## config.mk

```make
export PLATFORM = ihp-sg13g2
export DESIGN_NAME = pmem_loader
export DESIGN_NICKNAME = d
export VERILOG_FILES = /design/src/rtl/swt16_defs.sv /design/src/rtl/pmem_loader.sv
export SDC_FILE = /design/constraint.sdc
export NUM_CORES = 1
export LEC_CHECK = 0
export BUFFER_PORTS_ARGS = -buffer_cell sg13g2_buf_2
export CORE_MARGIN = 35
export CORE_UTILIZATION = 44
export DETAILED_ROUTE_END_ITERATION = 10
export PLACE_DENSITY = 0.68
export REMOVE_ABC_BUFFERS = 1
export SYNTH_ARGS = -nofsm -noshare
export SYNTH_HDL_FRONTEND = slang
export SYNTH_SLANG_ARGS = --single-unit
```

## constraint.sdc

```tcl
create_clock -name clock -period 1.15 [get_ports clock]
set_input_delay 0.0575 -clock clock [delete_from_list [all_inputs] [get_ports clock]]
set_output_delay 0.0575 -clock clock [all_outputs]
set_load 0.01 [all_outputs]
```

## src/rtl/swt16_defs.sv

```systemverilog
// swt16_defs: shared swt16 definitions (loader state encoding, byte width)
package swt16_defs;
    localparam int BYTE_WIDTH = 8;
    typedef enum logic [3:0] {
        IDLE, LEN_LO, LEN_HI, DATA_LO, DATA_HI, WRITE, CHECK, DONE, ERROR
    } state_t;
endpackage

```

## src/rtl/pmem_loader.sv

```systemverilog
// pmem_loader: byte-stream program-memory loader holding the core until the image is in.
// Define PMEM_LOADER_CHECKSUM_EN to require a trailing XOR checksum byte.
module pmem_loader
    import swt16_defs::*;
#(
    parameter int PMEM_ADDR_WIDTH = 12,
    parameter int PMEM_WORD_WIDTH = 16,
    parameter int PMEM_NUM_WORDS  = 2048,
    parameter int PC_INCREMENT    = 2
) (
    input  logic                       clock,
    input  logic                       reset,
    input  logic                       in_start,
    input  logic [BYTE_WIDTH-1:0]      in_byte,
    input  logic                       in_byte_valid,
    output logic                       out_byte_ready,
    output logic [PMEM_ADDR_WIDTH-1:0] out_pmem_addr,
    output logic [PMEM_WORD_WIDTH-1:0] out_pmem_word,
    output logic                       out_pmem_write_en,
    output logic                       out_cpu_hold,
    output logic                       out_done,
    output logic                       out_error,
    output logic [PMEM_ADDR_WIDTH-1:0] out_words_loaded
);
`ifdef PMEM_LOADER_CHECKSUM_EN
    localparam state_t FIN = CHECK;
    logic [BYTE_WIDTH-1:0] csum;
`else
    localparam state_t FIN = DONE;
`endif
    state_t                state;
    logic [BYTE_WIDTH-1:0] lo;
    logic [15:0]           left;
    logic [15:0]           pair;
    logic                  acc;
    assign pair = {in_byte, lo};
    assign out_byte_ready = state inside {LEN_LO, LEN_HI, DATA_LO, DATA_HI, CHECK};
    assign acc = in_byte_valid && out_byte_ready;
    assign out_pmem_write_en = state == WRITE;
    assign out_cpu_hold = state != DONE;
    assign out_done = state == DONE;
    assign out_error = state == ERROR;
    // lo captures every accepted byte; it holds the low half whenever a high byte arrives
    always_ff @(posedge clock) begin
        if (!reset) begin
            state <= IDLE;
            lo <= '0;
            left <= '0;
            out_pmem_addr <= '0;
            out_pmem_word <= '0;
            out_words_loaded <= '0;
`ifdef PMEM_LOADER_CHECKSUM_EN
            csum <= '0;
`endif
        end else begin
            if (acc) lo <= in_byte;
`ifdef PMEM_LOADER_CHECKSUM_EN
            if (acc) csum <= csum ^ in_byte;
`endif
            case (state)
                IDLE, DONE, ERROR: if (in_start) begin
                    state <= LEN_LO;
                    out_pmem_addr <= '0;
                    out_words_loaded <= '0;
`ifdef PMEM_LOADER_CHECKSUM_EN
                    csum <= '0;
`endif
                end
                LEN_LO: if (acc) state <= LEN_HI;
                LEN_HI: if (acc) begin
                    left <= pair;
                    state <= (pair == 16'd0) ? FIN : (pair > 16'(PMEM_NUM_WORDS)) ? ERROR : DATA_LO;
                end
                DATA_LO: if (acc) state <= DATA_HI;
                DATA_HI: if (acc) begin
                    out_pmem_word <= pair;
                    state <= WRITE;
                end
                WRITE: begin
                    out_pmem_addr <= out_pmem_addr + PMEM_ADDR_WIDTH'(PC_INCREMENT);
                    out_words_loaded <= out_words_loaded + PMEM_ADDR_WIDTH'(1);
                    left <= left - 16'd1;
                    state <= (left == 16'd1) ? FIN : DATA_LO;
                end
`ifdef PMEM_LOADER_CHECKSUM_EN
                CHECK: if (acc) state <= (in_byte == csum) ? DONE : ERROR;
`endif
                default: state <= IDLE;
            endcase
        end
    end
endmodule

```

==> impl_metrics.ini, run 1 <==
[finish]
layout-drive-gt1-share = 0.214
area_growth_pct = 36.3
most-common-layout-cells = buf_2 (75), buf_1 (72), tiehi (67), dfrbpq_1 (59), a21oi_1 (44)
fin_util = 0.632
nets = 651
multiInputGateArea_sq_um = 3170
antenna-diode-count = 0
ff_latch_area_sq_um = 3300
fillers = 761
final_common_cell = buf_2

[detailed_routing]
wl_metal3_microns = 6400
via_count = 3520
routedWlPerCell_microns = 23.2
wirelength_microns = 15100
dr.max_layer_used = Metal4
detail_route.first_pass.iterations = 4
ant_nets = 0
wl_metal4_microns = 322
drc = 0
initialDrtViolationCount = 227
drt-metal2-wl_microns = 8390
drt-vias-per-instance = 5.42

[synth]
synth_flop_cell = dfrbpq_1
synthCells = 410
netlist_area_sq_um = 6680
yosys_warnings = 1
ys_types = 36
synth-seq-cells = 67
yosysSeqAreaShare = 0.491
syn_area_per_cell_sq_um = 16.3

[run]
max-cap-violations = 0

[floorplanning]
coreArea_sq_um = 14400
die-area_sq_um = 37300
initial_utilization = 0.464
nWellTaps = 0
dieWidth_microns = 193
row_count = 31
die_h_microns = 193
io_pins = 57

[cts]
cts_root_buf = buf_4
clkSlewWorstSetupHoldPaths_ps = 30
clk_path_buf_depth = 2
tritoncts = done
cts_buffers = 17
htreeDepth = 4
cts_sinks = 67
insertion_delay_ps = 330

[grt]
grt_usage = 0.0539
antenna_found_initial = 0
grt_pass1_wl_microns = 23100
grt_pass1_vias = 3529
grt_max_degree = 17
gr-total-overflow = 0

[placed_design]
dp_hpwl_microns = 11700
place_congestion = 0.482
numPortBuffers = 55

[status]
violations = fanout limit
status = complete, but fails checks

[worst_setup_path]
start_kind = register
critPathCaptureType = register
path_max_fanout = 8
critical_path_arrival_ps = 1340
critPathKind = register to register
slowest_delay_ps = 200
worstPathCellList = nor2b_2 -> buf_2 -> nand3_1 -> buf_4 -> buf_16 -> mux2_1 -> and2_1
slowest_stage = dfrbpq_2
cp.required_ps = 1360

[sta]
tightest_slew_ps = 240
hold_violations = 0
setup-violations-final = 0
rsz0062_at_grt = yes
drv_fanout = 1
holdWs_ps = 16.1
slew_headroom = 0.904
finClkSkew_ps = 4.75
period_needed_ps = 1130
fmax_ghz = 0.887
slew_violations = 0
period_share = 0.980

[power]
peakVddDrop_uv = 13600
power_leakage_uw = 0.382
cellPowerDensity_nw_per_um2 = 838

[hold_path]
hp-class = input pin to register
layer usage:
| metal | track usage | up-vias |
|---|---|---|
| Metal1 | - | 1894 |
| Metal4 | 0 | 0 |
| Metal2 | 0.134 | 1555 |
| Metal3 | 0.0863 | 71 |
| Metal5 | 0 | - |
synth_stat cells, types with 6 or more instances:
master     n  area share
dfrbpq_1  67        0.49
a21oi_1   46       0.062
nor2_1    37       0.040
and2_1    30       0.041
nand2_1   30       0.033
mux2_1    26       0.071
o21ai_1   25       0.034
nand3_1   20       0.027
inv_1     17       0.014
nor3_1    14       0.019
buf_1     11       0.012
buf_2      8       0.011
nand4_1    8       0.013
nor4_1     8       0.013
a221oi_1   6       0.013
nand2b_1   6      0.0082
logic make-up (layout without fill, tap and decap cells):
| kind of cell | count (synthesis) | count (layout) | synth area share |
|---|---|---|---|
| AOI/OAI and AO/OA | 81 | 81 | 0.116 |
| xor gates and xnor gates | 5 | 5 | 0.0109 |
| DFF | 67 | 67 | 0.491 |
| buffers and inverters | 40 | 214 | 0.0470 |
| other | 2 | 68 | 0.00217 |
| and+or+nand+nor | 189 | 189 | 0.262 |
| muxes | 26 | 26 | 0.0706 |
timing repair:
item	in CTS	in global routing
hold buffers	6	0
setup endpoints to repair	31	70
hold endpoints to repair	8	0
gates resized for setup	5	40
pin swaps	7	23
setup buffers	5	21
state kept, by name (all words and copies together), names as in the netlist:
name,cells
state,4
left,16
out_pmem_word,16
out_pmem_addr,11
lo,8
out_words_loaded,12
path summary, 6_finish.rpt:
check | startpoint | to | slack [ps] | depth (start not counted)
worst max-delay path | state[2]$_SDFFE_PN0P_ | out_pmem_word[12]$_SDFFE_PN0P_ | 20 | 7
worst min-delay path | in_byte[5] | lo[5]$_SDFFE_PN0P_ | 20 | 3
worst max register to register | state[2]$_SDFFE_PN0P_ | out_pmem_word[12]$_SDFFE_PN0P_ | 20 | 7
worst min register to register | out_pmem_addr[5]$_SDFFE_PN0P_ | out_pmem_addr[5]$_SDFFE_PN0P_ | 300 | 1
power breakdown:
part           internal [uW]  switching (uW)
logic                   1060            1150
registers               3520             121
clock network           1080             695
total                   5660            1960
cell type report:
class,count,area share
multi-input cells,301,0.348
inverters,18,0.0114
clock buffers,17,0.0431
tie cells,68,0.0542
flip-flops and latches,67,0.362
clock inverters,13,0.00778
repair buffers,166,0.173
metrics by stage:
step | setup TNS [ps] | cells | power (uW) | setup slack [ps] | area, sq um
after floorplan | -14690 | 454 | 4790 | -519 | 6940
after global placement | -19.4 | 589 | 5500 | -17.2 | 8140
after global routing | -759 | 650 | 7980 | -57.8 | 9100
after detailed placement | -288 | 589 | 5530 | -81.5 | 8140
final | 0 | 650 | 7620 | 22.7 | 9100
after CTS | 0 | 630 | 7370 | 2.24 | 8760
worst max-delay path, delay by kind of cell (launching register included):
kind	cells	cell delay [ps]
and+or+nand+nor	3	350
buffers and inverters	3	330
DFF	1	200
muxes	1	130
No activity file was read; power rests on OpenSTA's default activity.
==> inputs of run 2 (changes only) <==
Settings changed: ABC_AREA set to 1, PLACE_DENSITY 0.68 to 0.78.
==> run 2 against run 1 <==
  * Cell area up 2.7%
  * The run ends with fanout limit, setup timing unresolved
  * Clock power hardly changed
  * Highest routed layer is now Metal5
  * Count of clock-buffer cells in the layout unchanged
  * Via count up 10%
==> impl_metrics.ini, run 2 <==
[finish]
fillers = 706
top_regs = left x16, out_pmem_word x16, out_words_loaded x12
most-common-layout-cells = buf_1 (78), inv_1 (73), buf_2 (73), tiehi (67), dfrbpq_1 (61)
nets = 703
fin_util = 0.659
finish.instance_area_sq_um = 9340
final_common_cell = buf_1
layout-drive-gt1-share = 0.261
area_growth_pct = 44.5
antenna-diode-count = 0
final_cells = 702

[cts]
clk_path_buf_depth = 2
cts_sinks = 67
htreeDepth = 4
clkSlewWorstSetupHoldPaths_ps = 30
cts_buffers = 17
insertion_delay_ps = 330
cts_root_buf = buf_4
tritoncts = done

[worst_setup_path]
r2r_start = state[2]$_SDFFE_PN0P_
slowest_stage = dfrbpq_2
critPathKind = register to register
worstPathCellList = inv_2 -> nor2_2 -> nand2_2 -> nor2_2 -> buf_2 -> buf_8 -> buf_8 -> buf_8 -> buf_8 -> buf_1 -> nand2_1 -> a21oi_1
cpMostUsedCell = buf_8
start_kind = register
cp-startpoint = state[2]$_SDFFE_PN0P_
path_max_fanout = 4
slowest_delay_ps = 190
cp.required_ps = 1350
critical_path_arrival_ps = 1440
critPathCaptureType = register

[synth]
yosysSeqAreaShare = 0.508
synthCells = 448
syn_area_per_cell_sq_um = 14.4
synth_flop_cell = dfrbpq_1
synth_top_area_share = 0.508
yosysMostFrequentCell = dfrbpq_1
netlist_area_sq_um = 6460
synthTopCellsByCount = dfrbpq_1 (67), inv_1 (66), nand2_1 (65)
yosys_warnings = 1
synth_top_cell_by_area = dfrbpq_1
synth-seq-cells = 67
ys_top_cells_by_area = dfrbpq_1 (51%), a21oi_1 (8.7%), nand2_1 (7.3%)
ys_types = 29

[grt]
grt_usage = 0.0521
grt_pass1_vias = 3525
grt_pass1_wl_microns = 22100
antenna_found_initial = 0
gr-total-overflow = 0
grt_max_degree = 17

[sta]
rsz0062_at_grt = yes
drv_fanout = 1
setup-violations-final = 22
slew_violations = 0
fmax_ghz = 0.806
period_needed_ps = 1240
hold_violations = 0
slew_headroom = 0.905
period_share = 1.08
finalWorstSetupSlack_ps = -90.7
finClkSkew_ps = 3.23
tightest_slew_ps = 238

[detailed_routing]
drt-vias-per-instance = 5.53
wirelength_microns = 15900
initialDrtViolationCount = 231
via_count = 3882
drc = 0
detail_route.first_pass.iterations = 5
routedWlPerCell_microns = 22.6
ant_nets = 0

[placed_design]
dp_hpwl_microns = 11300
dp.cells = 621
place_congestion = 0.510
numPortBuffers = 55
dp_slack_ps = -52.3
placed_cell_area_sq_um = 7840

[status]
status = complete, but fails checks
violations = fanout limit, setup timing

[hold_path]
hold_start = in_byte_valid
hp-class = input pin to register

[floorplanning]
die-area_sq_um = 36600
io_pins = 57
initial_utilization = 0.456
row_count = 31
dieWidth_microns = 191
coreArea_sq_um = 14200
die_h_microns = 191
nWellTaps = 0

[power]
cellPowerDensity_nw_per_um2 = 873
peakVddDrop_uv = 14300
power_leakage_uw = 0.365

[run]
max-cap-violations = 0
run 2: layout make-up:
class | count | area, sq um | area share
clock buffer | 17 | 392 | 0.0419
sequential | 67 | 3290 | 0.352
inverter | 68 | 396 | 0.0423
timing repair buffer | 176 | 1840 | 0.197
clock inverter | 13 | 70.8 | 0.00757
multi-input combinational | 293 | 2860 | 0.306
tie | 68 | 494 | 0.0528
run 2: report_power, final:
| group | internal [uW] | switching [uW] |
|---|---|---|
| sequential | 3690 | 161 |
| clock | 1080 | 691 |
| combinational | 1130 | 1410 |
run 2: what timing repair did:
action                                  4_1_cts  5_1_grt
resized for setup                            22       86
pin swaps                                     6       41
hold buffers                                  9        0
endpoints found under the hold margin        22        0
endpoints found under the setup margin       36       69
setup buffers                                13       32
run 2: worst max-delay path, delay by kind of cell (launching register included):
family          cells  cell delay, ps
simple gates        4             350
flops               1             190
buf+inv             7             470
compound gates      1              90
run 2: final timing paths:
check	end	slack (ps)	depth (start not counted)
setup / recovery	out_pmem_addr[6]$_SDFFE_PN0P_	-90	12
hold / removal	lo[4]$_SDFFE_PN0P_	40	4
setup reg to reg	out_pmem_addr[6]$_SDFFE_PN0P_	-90	12
hold reg to reg	out_pmem_word[3]$_SDFFE_PN0P_	280	2
run 2: through the flow:
| step | setup TNS, ps | hold WS [ps] | power, uW |
|---|---|---|---|
| finish | -958 | 38.8 | 8160 |
| global route | -4750 | 26.6 | 8560 |
| CTS | -167 | 41.7 | 7770 |
| detailed placement | -492 | 246 | 5840 |
| global placement | -1.48 | 244 | 5760 |
| floorplan | -11130 | 143 | 5030 |
run 2: kinds of logic after synthesis:
family | count (synthesis) | synth area share
compound gates | 128 | 0.191
xor+xnor | 4 | 0.00898
buf+inv | 86 | 0.0814
flops | 67 | 0.508
other cells | 2 | 0.00225
simple gates | 161 | 0.209
run 2: layer usage:
metal	wire [microns]	global-route usage	vias to the layer above	part of all wire
Metal1	-	-	1980	-
Metal3	6850	0.0857	128	0.43
Metal4	633	0	2	0.040
Metal5	10	0	-	0.00063
Metal2	8400	0.127	1772	0.53
==> inputs of run 3 (changes only) <==
Settings changed: REMOVE_ABC_BUFFERS 1 to not set.
==> run 3 against run 2 <==
  * Clock power about the same
  * Cell count decreased by 0.57%
  * Critical path type unchanged
  * Register-to-register slack about the same
  * The run still ends with fanout limit, setup timing unresolved
  * Total power increased by 2.4%
  * Global-route usage increased by 0.17 points
  * Sequential power about the same
  * Count of clock-buffer cells in the layout unchanged
==> impl_metrics.ini, run 3 (synthesis results as in run 2) <==
[cts]
cts_sinks = 67
clk_path_buf_depth = 2
clkSlewWorstSetupHoldPaths_ps = 30
insertion_delay_ps = 330
cts_buffers = 17
cts_root_buf = buf_4
tritoncts = done
htreeDepth = 4

[sta]
period_share = 1.08
finClkSkew_ps = 4.14
period_needed_ps = 1240
drv_fanout = 1
setup-violations-final = 32
tightest_slew_ps = 220
slew_headroom = 0.912
finalWorstSetupSlack_ps = -92.9
tns_ps = -1420
slew_violations = 0
rsz0062_at_grt = yes
hold_violations = 0
fmax_ghz = 0.805

[power]
cellPowerDensity_nw_per_um2 = 896
peakVddDrop_uv = 16600
power_leakage_uw = 0.368

[detailed_routing]
initialDrtViolationCount = 211
ant_nets = 0
drt-vias-per-instance = 5.49
routedWlPerCell_microns = 22.4
drc = 0
wirelength_microns = 15600
detail_route.first_pass.iterations = 5
wl_metal4_microns = 685
via_count = 3832
drt-metal2-wl_microns = 8270
wl_metal3_microns = 6680

[worst_setup_path]
cp.required_ps = 1350
slowest_stage = dfrbpq_2
start_kind = register
slowest_delay_ps = 190
cpMostUsedCell = buf_2
critPathTopFamily = buffers and inverters
critical_path_arrival_ps = 1440
critPathCaptureType = register
path_max_fanout = 3
worstPathCellList = inv_2 -> nor2_2 -> buf_2 -> inv_2 -> o21ai_1 -> buf_2 -> nand2_2 -> a21oi_2 -> buf_2 -> o21ai_1 -> a21oi_2
critPathKind = register to register
cp.buffers_inverters = 5

[finish]
antenna-diode-count = 0
nets = 699
finish.instance_area_sq_um = 9330
most-common-layout-cells = inv_1 (73), buf_1 (72), tiehi (67), buf_2 (65), dfrbpq_1 (57)
ff_latch_area_sq_um = 3300
fillers = 694
layout-drive-gt1-share = 0.254
top_regs = left x16, out_pmem_word x16, out_words_loaded x12
area_growth_pct = 44.3
multiInputGateArea_sq_um = 2800
final_common_cell = inv_1

[grt]
grt_pass1_vias = 3607
gr-total-overflow = 0
antenna_found_initial = 0
grt_usage = 0.0539
grt_pass1_wl_microns = 22900
grt_max_degree = 17

[placed_design]
place_congestion = 0.497
dp_hpwl_microns = 11200
placed_cell_area_sq_um = 7900
numPortBuffers = 55
dp_slack_ps = -45.6

[floorplanning]
dieWidth_microns = 191
die-area_sq_um = 36600
nWellTaps = 0
initial_utilization = 0.456
die_h_microns = 191
row_count = 31
coreArea_sq_um = 14200
io_pins = 57

[run]
max-cap-violations = 0

[status]
violations = fanout limit, setup timing
status = complete, but fails checks

[hold_path]
hp-class = input pin to register
## run 3: final timing paths
| check | start | end | slack [ps] | depth (start not counted) |
|---|---|---|---|---|
| worst max-delay path | state[2]$_SDFFE_PN0P_ | state[0]$_SDFFE_PN0P_ | -90 | 11 |
| worst min-delay path | in_byte_valid | lo[0]$_SDFFE_PN0P_ | 40 | 4 |
| worst max register to register | state[2]$_SDFFE_PN0P_ | state[0]$_SDFFE_PN0P_ | -90 | 11 |
| worst min register to register | out_pmem_word[0]$_SDFFE_PN0P_ | out_pmem_word[0]$_SDFFE_PN0P_ | 290 | 2 |
## run 3: worst reg2reg max path, stage by stage (launching register included)
cell and delay, ps:
dfrbpq_2 190, inv_2 40, nor2_2 70, buf_2 100, inv_2 30, o21ai_1 130, buf_2 120, nand2_2 70
a21oi_2 80, buf_2 100, o21ai_1 90, a21oi_2 90
## run 3: metrics by stage
step / hold WS (ps) / utilization / total power [uW] / instances
after floorplan: 198 / - / 5080 / 514
after global placement: 270 / 0.558 / 5870 / 623
after detailed placement: 271 / 0.558 / 5930 / 623
after CTS: 10.0 / 0.620 / 7990 / 677
after global routing: 21.8 / 0.658 / 8770 / 698
final: 35.2 / 0.658 / 8360 / 698
## run 3: what timing repair did
item                       CTS  global route
setup endpoints to repair   26            64
resized for setup           34            63
setup buffers               14            22
hold buffers                10             0
cloned                       0             0
hold endpoints to repair    23             0
pin swaps                   12            27
## run 3: layout make-up
class,count,area share
Tie cell,68,0.0529
Timing Repair Buffer,172,0.203
Inverter,68,0.0416
Multi-Input combinational cell,293,0.300
Clock inverter,13,0.00758
Clock buffer,17,0.0420
Sequential cell,67,0.354
## run 3: metal layers
metal / global-route usage / vias up / part of all wire
Metal2: 0.134 / 1719 / 0.53
Metal3: 0.0858 / 143 / 0.43
Metal4: 0.000357 / 2 / 0.044
Metal5: 0 / - / 0.00026
Metal1: - / 1968 / -
## run 3: power breakdown
part           switching (uW)  internal, uW  total (uW)
Sequential                167          3690        3860
Clock                     680          1080        1760
Combinational            1480          1260        2740
Total                    2330          6030        8360
